$ cat src/rtl/fetch_controller.sv
// fetch_controller: sequential instruction fetch with branch redirect, stall hold and halt-opcode detection
module fetch_controller #(
    parameter logic [4:0] HALT_OP = 5'b01011,
    parameter int         CNT_W   = 16
) (
    input  logic             clk,
    input  logic             rst,
    input  logic             start,
    input  logic             stall,
    input  logic             branch_taken,
    input  logic [31:0]      branch_target,
    output logic [31:0]      imem_addr,
    input  logic [31:0]      imem_data,
    output logic [31:0]      instr,
    output logic             instr_valid,
    output logic             flush,
    output logic             done,
    output logic [CNT_W-1:0] fetch_count
);
    typedef enum logic [1:0] {IDLE, RUN, HALT} state_t;
    state_t           state_q, state_d;
    logic [31:0]      pc_q, pc_d, instr_q, instr_d;
    logic             valid_q, valid_d, flush_q, flush_d, done_q, done_d;
    logic [CNT_W-1:0] cnt_q, cnt_d;
    logic             is_halt, restart;
    assign is_halt = imem_data[31:27] == HALT_OP;
    assign restart = start && (state_q == IDLE || state_q == HALT);
    always_ff @(posedge clk) begin
        if (rst) begin
            state_q <= IDLE;
            pc_q    <= '0;
            instr_q <= '0;
            valid_q <= 1'b0;
            flush_q <= 1'b0;
            done_q  <= 1'b0;
            cnt_q   <= '0;
        end else begin
            state_q <= state_d;
            pc_q    <= pc_d;
            instr_q <= instr_d;
            valid_q <= valid_d;
            flush_q <= flush_d;
            done_q  <= done_d;
            cnt_q   <= cnt_d;
        end
    end
    // Redirect beats stall beats halt detect beats a normal issue; HALT ignores everything but start.
    always_comb begin
        state_d = state_q;
        pc_d    = pc_q;
        instr_d = instr_q;
        valid_d = valid_q;
        flush_d = 1'b0;
        done_d  = done_q;
        cnt_d   = cnt_q;
        if (restart) begin
            state_d = RUN;
            pc_d    = '0;
            valid_d = 1'b0;
            done_d  = 1'b0;
            cnt_d   = '0;
        end else if (state_q == RUN) begin
            if (branch_taken) begin
                pc_d    = branch_target;
                valid_d = 1'b0;
                flush_d = 1'b1;
            end else if (!stall) begin
                if (is_halt) begin
                    state_d = HALT;
                    done_d  = 1'b1;
                    valid_d = 1'b0;
                end else begin
                    instr_d = imem_data;
                    valid_d = 1'b1;
                    pc_d    = pc_q + 32'd1;
                    cnt_d   = (&cnt_q) ? cnt_q : cnt_q + CNT_W'(1);
                end
            end
        end
    end
    assign imem_addr   = pc_q;
    assign instr       = instr_q;
    assign instr_valid = valid_q;
    assign flush       = flush_q;
    assign done        = done_q;
    assign fetch_count = cnt_q;
endmodule

$ cat config.mk
export PLATFORM = asap7
export DESIGN_NAME = fetch_controller
export DESIGN_NICKNAME = d
export VERILOG_FILES = /design/src/rtl/fetch_controller.sv
export SDC_FILE = /design/constraint.sdc
export NUM_CORES = 1
export LEC_CHECK = 0
export BUFFER_PORTS_ARGS = -buffer_cell BUFx2_ASAP7_75t_R
export CAP_MARGIN = 30
export CORE_AREA = 1 1 13.6 16.9
export CORNER = BC
export CTS_CLUSTER_DIAMETER = 15
export DETAILED_ROUTE_END_ITERATION = 7
export DIE_AREA = 0 0 14.6 17.9
export PLACE_DENSITY = 0.71
export SYNTH_ARGS = -nofsm -noshare
export SYNTH_HDL_FRONTEND = slang
export SYNTH_SLANG_ARGS = --single-unit
$ cat constraint.sdc
# times in ps, capacitances in fF
create_clock -name clk -period 220 [get_ports clk]
set_clock_uncertainty 15 [all_clocks]
set_input_delay 44 -clock clk [delete_from_list [all_inputs] [get_ports clk]]
set_output_delay 44 -clock clk [all_outputs]
set_load 3 [all_outputs]
[Word-level counts from Yosys, hierarchy flattened]
Cells that the tools add are included.
Operators by class
  add/subtract/negate cells: 2
  bitwise operators: 6
  reduce and logical (&&, ||, !) cells: 14
  muxes and demuxes: 12
  equality and inequality tests: 7
Operators with widths (count)
  $mux 32: 3
  $add 32x1->32 const B: 1
  $add 16x1->16 const B: 1
  $reduce_and 16->1: 1
  $reduce_and 5->1: 2
  $mux 1: 9
  $reduce_and 4->1: 2
  $ne 2x1->1 const B: 3
  $not 1->1: 6
  $eq 5x4->1 const B: 1
  $reduce_bool 2->1: 2
  $reduce_and 3->1: 1
  $reduce_or 3->1: 1
  $eq 2x1->1 const B: 1
  $eq 2x2->1 const B: 1
  $logic_not 2->1: 1
  $ne 2x2->1 const B: 1
  $reduce_and 2->1: 1
  $reduce_or 2->1: 1
  $logic_and 1x1->1: 1
  $logic_or 1x1->1: 1
Storage, ports and cells
  register bits after elaboration: 84
  output and inout port bits: 83
  bits of input ports: 69
  logic and storage cells: 48

[Logic depth before layout (Yosys ltp)]
Gate-level depths: netlist of run 1.
  word-level depth: 6
  mapped depth: 8
  gate-level depth less buffers: 5

[Worst setup path before layout of run 1]
Ideal clock, no wire load.
  kind: register -> register
  from: reg pc_q[0], in the netlist imem_addr[0]
  to: reg pc_q[17], in the netlist imem_addr[17]
  required time: 189.9 ps
  setup slack: -16.7 ps
  arrival: 206.6 ps
  path buffers: 1
  library setup time: 15.1 ps
  stages on the path, launching flop included: 7
  cells stage by stage: DFFHQNx1 -> OR4x1 -> BUFx6f -> OR5x1 -> OR5x1 -> AOI211x1 -> OA21x2
On the way
  longest elaborated chain between the ends: 4
Ends and longest elaborated chain
  start: declaration: RTL line 22  | logic [31:0] pc_q, pc_d, instr_q, instr_d;
  start signal: assignment: RTL line 39  | pc_q <= pc_d;
  $add 32x1->32: RTL line 75  | pc_d = pc_q + 32'd1;
  $mux 32: RTL line 68  | if (is_halt) begin
  $mux 32: RTL line 67  | end else if (!stall) begin
  $mux 32: RTL line 63  | if (branch_taken) begin
Every way passes these cells. The select of a mux whose other input is x is not followed.
A chain may end at the register's enable or synchronous reset.

[Worst setup path in the final report of run 1]
  from: reg pc_q[0], in the netlist imem_addr[0]
  to: reg pc_q[18], in the netlist imem_addr[18]
Same word-level chain as after synthesis.

==> summary.md, run 1 <==
| Metric | Value |
|---|---|
| Die ar. | `261 sq um` |
| Routed length on M4 | `186 um` |
| Cell Chain, Critical Path | `OR4x1, OR4x1, BUFx3, NOR3x1, AO22x1, AO32x1` |
| Final hold violations | `0` |
| Htree depth | `3` |
| Resize count post-CTS | `0` |
| Synth cell count leaders | `95 x INVx1, 84 x DFFHQNx1, 66 x OR3x1` |
| Synth Cell Area | `68.0 sq um` |
| First-pass GRT wire length | `2760 um` |
| M3 wire len | `838 um` |
| WP buf/inv | `1` |
| Synth cell types | `29` |
| DRT iter0 DRCs | `141` |
| Die span in x | `14.6 um` |
| Final Max Slew Viols | `0` |
| Antenna cells | `0` |
| Skew-Pair Late Insertion Delay | `49 ps` |
| Peak supply drop | `3.69 mV` |
| Final RePlAce weighted congestion | `0.569` |
| Hold WS | `2.52 ps` |
| Die Ht | `17.9 um` |
| Maximum clock insertion buffer count | `2` |
| Setup crit start kind | `register` |
| Most Frequent Cell on Critical Path | `OR4x1` |
| Worst EP arrival | `240 ps` |
| Synth area leader | `DFFHQNx1` |
| Largest cells by area after synthesis | `DFFHQNx1 36%, OR3x1 8.5%, OA211x2 7.4%, INVx1 6.1%, AO21x1 5.4%` |
| Fillers | `1043` |
| FP Rows | `58` |
| M2 Wirelength | `668 um` |
| Top FF cell, synth | `DFFHQNx1` |
| CTS tree | `done` |
| Share of cells above drive strength 1 | `0.436` |
| Placed Cells | `858` |
| Multi-input logic area | `36.1 sq um` |
| Area Growth Syn to Fin | `28.2%` |
| Internal power | `831 uW` |
| Post-Synthesis Net Count | `639` |
| FF+latch area | `24.5 sq um` |
| TritonRoute pass-1 iters | `3` |
| Worst-Margin Slew | `85.8 ps` |
| Combinational share of power | `0.184` |
| RSZ-0062 raised after global routing | `no` |
| # IOs | `152` |
| Clk root buf | `BUFx4` |
| Tmin final | `213 ps` |
| DR vias | `5988` |
| CP Data Required Time | `246 ps` |
| Avg Cell Area, Syn | `0.119 sq um` |
| Final #Nets | `827` |
| Clk sinks | `84` |
| Avg WL per Cell | `2.00 um` |
| Critical path fanouts, max | `8` |
| Largest net degree at the start of global routing | `39` |
| Hold Crit Class | `in -> reg` |
| Synthesis Warnings | `1` |
| P_sw | `341 uW` |
| DRT antenna net count | `0` |
| Vias in the first global route | `5644` |
| Most frequent cell after synthesis | `INVx1` |
| Finished Layout Cells | `879` |
| Power share of the clock group | `0.299` |
| Slowest CP cell | `DFFHQNx1` |
| Flop pwr share | `0.517` |
| Gr usage total | `0.0815` |
| Relative slew margins | `0.732` |
| P per Cell Area | `13400 nW/um^2` |
| CTS clk-pin slew, worst paths | `21 ps` |
| DRC viols | `0` |
| Final setup vio count | `0` |
| CP Class | `reg -> reg` |
| CP delay by family, top | `simple AND/OR/NAND/NOR gates` |
| Initial core utilization | `0.346` |
| Status | `finished, final reports clean` |
| Routed WL | `1750 um` |
| CP max stage delay | `40 ps` |
| Routed vias/inst | `6.81` |
| Sw frac | `0.291` |
| Hpwl dp | `1350 um` |
| Static Leak | `58.1 nW` |
| Port Buf Inserts | `151` |
| Area share of the largest cell type after synthesis | `0.360` |
| Synth async-reset ratio | `0` |
| Yosys reg bits | `84` |
| Seq/Total Area, Yosys | `0.360` |
| Max Cap Viol | `0` |
| Peak Freq | `4690 MHz` |
| CP endpoint kind | `register` |
| Core area | `196 sq um` |
| CTS Buf Count | `9` |
| Tcrit/Tclk final | `0.969` |
| Total gr overflow | `0` |
| Mapped Cells | `570` |
state kept, by name (all words and copies together), names as in the netlist:
register	count
state_q	1
imem_addr	32
fetch_count	16
flush	1
instr	32
instr_valid	1
done	1
layer usage:
| metal | share of wire | track usage |
|---|---|---|
| M7 | 0 | 0 |
| M6 | 0 | 0 |
| M5 | 0.034 | 0.0234 |
| M4 | 0.11 | 0.0272 |
| M3 | 0.48 | 0.165 |
| M2 | 0.38 | 0.181 |
kinds of logic (layout without fill, tap and decap cells):
family | count (synthesis) | after routing | synth area share
simple gates | 185 | 185 | 0.256
buf+inv | 136 | 329 | 0.109
compound gates | 165 | 165 | 0.275
flops | 84 | 84 | 0.360
through the flow:
step	area, sq um	TNS [ps]	util	power (mW)	setup slack, ps
detailed placement	85.2	0	0.435	0.844	2.06
CTS	87.0	0	0.444	1.18	0.978
global route	87.2	0	0.444	1.20	0.0109
finish	87.2	0	0.444	1.17	6.82
floorplan	68.1	-51.7	-	0.766	-12.9
global placement	85.2	0	0.435	0.844	3.10
cell usage in the layout (no fill, tap or decap), types with 6 or more instances in the layout:
| master | n |
|---|---|
| BUFx2 | 156 |
| INVx1 | 94 |
| DFFHQNx1 | 84 |
| OR3x1 | 66 |
| BUFx3 | 51 |
| OA211x2 | 43 |
| AO21x1 | 42 |
| OR4x1 | 32 |
| OA21x2 | 27 |
| NAND2x1 | 22 |
| AOI21x1 | 18 |
| AND3x1 | 15 |
| OAI21x1 | 12 |
| BUFx6f | 12 |
| AND2x2 | 11 |
| OR2x2 | 10 |
| NOR2x1 | 9 |
| BUFx4 | 9 |
| OR5x1 | 7 |
| AO32x1 | 6 |
layout make-up:
type                       instances  area share
inverter                          95      0.0478
clock buffer                      11      0.0127
tap                              116      0.0388
multi-input combinational        350       0.414
timing repair buffer             218       0.201
clock inverter                     5     0.00502
sequential                        84       0.281
power by group through the flow:
stage          logic, mW  registers [mW]  clock network (mW)
6_report           0.216           0.607               0.350
5_1_grt            0.225           0.607               0.369
4_1_cts            0.216           0.607               0.355
3_5_place_dp       0.214           0.630                   0
3_3_place_gp       0.214           0.630                   0
2_1_floorplan      0.135           0.631                   0
path summary, 6_finish.rpt:
| kind | start | endpoint | slack [ps] | depth (start not counted) |
|---|---|---|---|---|
| setup / recovery | imem_addr[0]$_SDFFE_PP0P_ | imem_addr[18]$_SDFFE_PP0P_ | 7 | 6 |
| hold / removal | start | state_q[0]$_SDFFE_PP0P_ | 3 | 2 |
| setup reg to reg | imem_addr[0]$_SDFFE_PP0P_ | imem_addr[18]$_SDFFE_PP0P_ | 7 | 6 |
| hold reg to reg | fetch_count[15]$_SDFFE_PP0P_ | fetch_count[15]$_SDFFE_PP0P_ | 24 | 1 |
what timing repair did:
action / CTS / global route
setup endpoints to repair: 0 / 1
hold buffers: 3 / 1
hold endpoints to repair: 3 / 1
setup buffers: 0 / 1
No activity file was read; power rests on OpenSTA's default activity.
==> run 2, diff against run 1 <==
CORE_AREA = 1 1 11.8 14.7   (was 1 1 13.6 16.9)
CTS_CLUSTER_SIZE = 10   (was unset)
DIE_AREA = 0 0 12.8 15.7   (was 0 0 14.6 17.9)
PLACE_DENSITY = 0.88   (was 0.71)
==> summary.md, run 2 (synthesis results as in run 1) <==
| Metric | Value |
|---|---|
| CP max stage delay | `41 ps` |
| Slowest CP cell | `DFFHQNx1` |
| Clk root buf | `BUFx4` |
| Tcrit/Tclk final | `0.986` |
| FP Rows | `50` |
| Routed WL | `1770 um` |
| First-pass GRT wire length | `2770 um` |
| Worst-Margin Slew | `87.0 ps` |
| Peak Freq | `4610 MHz` |
| Setup crit start kind | `register` |
| Most frequent cells in the layout | `154 x BUFx2, 94 x INVx1, 84 x DFFHQNx1` |
| Antenna cells | `0` |
| DRC viols | `0` |
| Share of cells above drive strength 1 | `0.437` |
| Hold WS | `0.933 ps` |
| CP endpoint kind | `register` |
| Finished Layout Cells | `862` |
| Routed length on M4 | `225 um` |
| Htree depth | `3` |
| Cell Chain, Critical Path | `OR5x1, OR4x1, BUFx6f, OR5x1, AOI21x1, OA21x2` |
| Critical path fanouts, max | `9` |
| Final RePlAce weighted congestion | `0.561` |
| DR vias | `6208` |
| Dpl ws | `-4.32 ps` |
| Avg WL per Cell | `2.06 um` |
| Initial core utilization | `0.469` |
| Most Frequent Cell on Critical Path | `OR5x1` |
| Most common cell after layout, fill and taps aside | `BUFx2` |
| Maximum clock insertion buffer count | `2` |
| Routed vias/inst | `7.20` |
| Max Cap Viol | `0` |
| Worst EP arrival | `243 ps` |
| Die Ht | `15.7 um` |
| CP Data Required Time | `246 ps` |
| Skew-Pair Late Insertion Delay | `50 ps` |
| Final core occ | `0.605` |
| Fin area | `87.8 sq um` |
| TritonRoute pass-1 iters | `4` |
| Hpwl dp | `1370 um` |
| Pwr Total | `1.35 mW` |
| Total gr overflow | `0` |
| Static Leak | `59.2 nW` |
| Final Max Slew Viols | `0` |
| Peak supply drop | `7.19 mV` |
| RSZ-0062 raised after global routing | `no` |
| Worst setup margin | `3.18 ps` |
| M3 wire len | `889 um` |
| # IOs | `152` |
| Port Buf Inserts | `151` |
| DRT iter0 DRCs | `125` |
| CTS clk-pin slew, worst paths | `23 ps` |
| P per Cell Area | `15300 nW/um^2` |
| Tmin final | `217 ps` |
| Placed inst area | `84.4 sq um` |
| M2 Wirelength | `582 um` |
| Final #Nets | `826` |
| CTS Buf Count | `9` |
| DRT antenna net count | `0` |
| Gr usage total | `0.105` |
| Die ar. | `201 sq um` |
| Hold Crit Class | `in -> reg` |
| Setup TNS | `0 ps` |
| Final hold violations | `0` |
| Core area | `145 sq um` |
| Placed Cells | `840` |
| Status | `finished, final reports clean` |
| Clk sinks | `84` |
| Die span in x | `12.8 um` |
| Largest net degree at the start of global routing | `36` |
| Vias in the first global route | `5852` |
| Final setup vio count | `0` |
| CTS tree | `done` |
| Highest Signal Layer | `M5` |
| CP Class | `reg -> reg` |
| Relative slew margins | `0.728` |
| Area Growth Syn to Fin | `29.2%` |
==> run 2: critical path: cells and delay by family, from the launching register on <==
| kind | cells | cell delay [ps] |
|---|---|---|
| simple gates | 3 | 106 |
| flops | 1 | 41 |
| compound gates | 2 | 26 |
| buf+inv | 1 | 18 |
==> run 2: path summary, 6_finish.rpt <==
check,cells past startpoint,slack (ps),end,startpoint
worst min register to register,1,23,fetch_count[15]$_SDFFE_PP0P_,fetch_count[15]$_SDFFE_PP0P_
worst min-delay path,4,0.9,imem_addr[12]$_SDFFE_PP0P_,branch_target[12]
worst max-delay path,6,3,imem_addr[25]$_SDFFE_PP0P_,imem_addr[15]$_SDFFE_PP0P_
worst max register to register,6,3,imem_addr[25]$_SDFFE_PP0P_,imem_addr[15]$_SDFFE_PP0P_
==> run 2: what timing repair did <==
item	in CTS	in global routing
hold buffers	3	0
setup buffers	0	3
endpoints found under the hold margin	3	0
gates resized for setup	0	2
endpoints found under the setup margin	0	5
==> run 2: area by class of cell <==
type                       count  area, sq um
fill                         687         57.3
multi-input combinational    350         36.1
sequential                    84         24.5
timing repair buffer         217         17.3
inverter                      95         4.17
tap                          100         2.92
clock buffer                  13         2.35
clock inverter                 3        0.510
==> run 2: routing by layer <==
metal | vias to the layer above | track usage
M7 | - | 0
M6 | 0 | 0
M5 | 0 | 0.0377
M4 | 78 | 0.0301
M3 | 495 | 0.217
M2 | 3254 | 0.226
M1 | 2381 | -
==> run 2: power by group <==
| group | internal, mW | switching (mW) |
|---|---|---|
| Sequential | 0.597 | 0.00958 |
| Combinational | 0.101 | 0.112 |
| Clock | 0.300 | 0.226 |
==> run 3, diff against run 2 <==
CORE_AREA = 2 2 13 15.9   (was 1 1 11.8 14.7)
DIE_AREA = 0 0 15 17.9   (was 0 0 12.8 15.7)
MAX_ROUTING_LAYER = M5   (was unset)
PLACE_DENSITY = 0.86   (was 0.88)
==> summary.md, run 3 (synthesis results as in run 1) <==
| Metric | Value |
|---|---|
| Maximum clock insertion buffer count | `2` |
| Final Max Slew Viols | `0` |
| Avg WL per Cell | `2.24 um` |
| Critical path fanouts, max | `4` |
| FP Rows | `50` |
| Die span in x | `15 um` |
| Total gr overflow | `0` |
| DRT iter0 DRCs | `213` |
| Final hold violations | `0` |
| Skew-Pair Late Insertion Delay | `49 ps` |
| Peak Freq | `4620 MHz` |
| Status | `finished, final reports clean` |
| Max Cap Viol | `0` |
| CP endpoint kind | `register` |
| Clk root buf | `BUFx4` |
| Placed Cells | `838` |
| Gr usage total | `0.109` |
| Final #Nets | `826` |
| Relative slew margins | `0.723` |
| Final setup vio count | `0` |
| Most frequent cells in the layout | `156 x BUFx2, 94 x INVx1, 84 x DFFHQNx1` |
| CTS tree | `done` |
| Port Buf Inserts | `151` |
| CTS Buf Count | `9` |
| Tcrit/Tclk final | `0.984` |
| DRT antenna net count | `0` |
| P per Cell Area | `15000 nW/um^2` |
| Worst-Margin Slew | `88.5 ps` |
| DRC viols | `0` |
| Die Ht | `17.9 um` |
| Area Growth Syn to Fin | `29.4%` |
| Setup TNS | `0 ps` |
| Static Leak | `58.2 nW` |
| Finished Layout Cells | `862` |
| Hold WS | `1.54 ps` |
| CTS clk-pin slew, worst paths | `23 ps` |
| Final core occ | `0.597` |
| Htree depth | `3` |
| Die ar. | `269 sq um` |
| Placed inst area | `84.3 sq um` |
| Largest net degree at the start of global routing | `34` |
| Initial core utilization | `0.462` |
| Core area | `147 sq um` |
| TritonRoute pass-1 iters | `4` |
| Fin area | `87.9 sq um` |
| Setup crit start kind | `register` |
| CP Class | `reg -> reg` |
| Routed vias/inst | `7.09` |
| Clk sinks | `84` |
| Hold Crit Class | `in -> reg` |
| Share of cells above drive strength 1 | `0.436` |
| Vias in the first global route | `5826` |
| Final RePlAce weighted congestion | `0.588` |
| First-pass GRT wire length | `2960 um` |
| Tmin final | `217 ps` |
| Most common cell after layout, fill and taps aside | `BUFx2` |
| Peak supply drop | `7.77 mV` |
| DR vias | `6108` |
| Worst EP arrival | `250 ps` |
| # IOs | `152` |
| Hpwl dp | `1530 um` |
| Antenna cells | `0` |
| Routed WL | `1930 um` |
| CP Data Required Time | `254 ps` |
run 3: layout make-up:
| cell class | count | area [sq um] |
|---|---|---|
| inverter | 95 | 4.17 |
| timing repair buffer | 217 | 17.2 |
| clock inverter | 5 | 1.25 |
| fill | 705 | 59.3 |
| sequential | 84 | 24.5 |
| clock buffer | 11 | 1.79 |
| tap | 100 | 2.92 |
| multi-input combinational | 350 | 36.1 |
run 3: metrics by stage:
step	setup WS (ps)	power [mW]
after detailed placement	-3.85	0.843
after global placement	-2.62	0.840
after CTS	1.82	1.32
after global routing	-0.796	1.34
after floorplan	-12.9	0.766
final	3.43	1.31
run 3: where the power goes:
part | switching [mW] | internal, mW | total (mW)
logic | 0.113 | 0.104 | 0.216
clock network | 0.248 | 0.244 | 0.492
registers | 0.0102 | 0.597 | 0.607
total | 0.371 | 0.944 | 1.31
run 3: path summary, 6_finish.rpt:
kind,start,endpoint,slack (ps),cells past startpoint
max,imem_addr[2]$_SDFFE_PP0P_,imem_addr[31]$_SDFFE_PP0P_,3,6
min,branch_target[12],imem_addr[12]$_SDFFE_PP0P_,2,4
max reg2reg,imem_addr[2]$_SDFFE_PP0P_,imem_addr[31]$_SDFFE_PP0P_,3,6
min reg2reg,fetch_count[15]$_SDFFE_PP0P_,fetch_count[15]$_SDFFE_PP0P_,24,1
run 3: critical path: stages, from the launching register on:
cell,delay [ps]
DFFHQNx1,41
OR4x1,35
BUFx3,19
OR3x1,29
OR4x1,35
OR4x1,28
AND3x1,13
run 3: per-layer routing:
layer / share of wire / routed length (um) / track usage
M2: 0.34 / 666 / 0.173
M3: 0.49 / 940 / 0.174
M4: 0.13 / 246 / 0.0348
M5: 0.041 / 79 / 0.0248
M6: 0 / 0 / -
M7: 0 / 0 / -
run 3: timing repair:
| action | 4_1_cts | 5_1_grt |
|---|---|---|
| setup buffers | 0 | 3 |
| resized for setup | 0 | 0 |
| hold endpoints to repair | 4 | 1 |
| endpoints found under the setup margin | 0 | 2 |
| hold buffers | 4 | 1 |
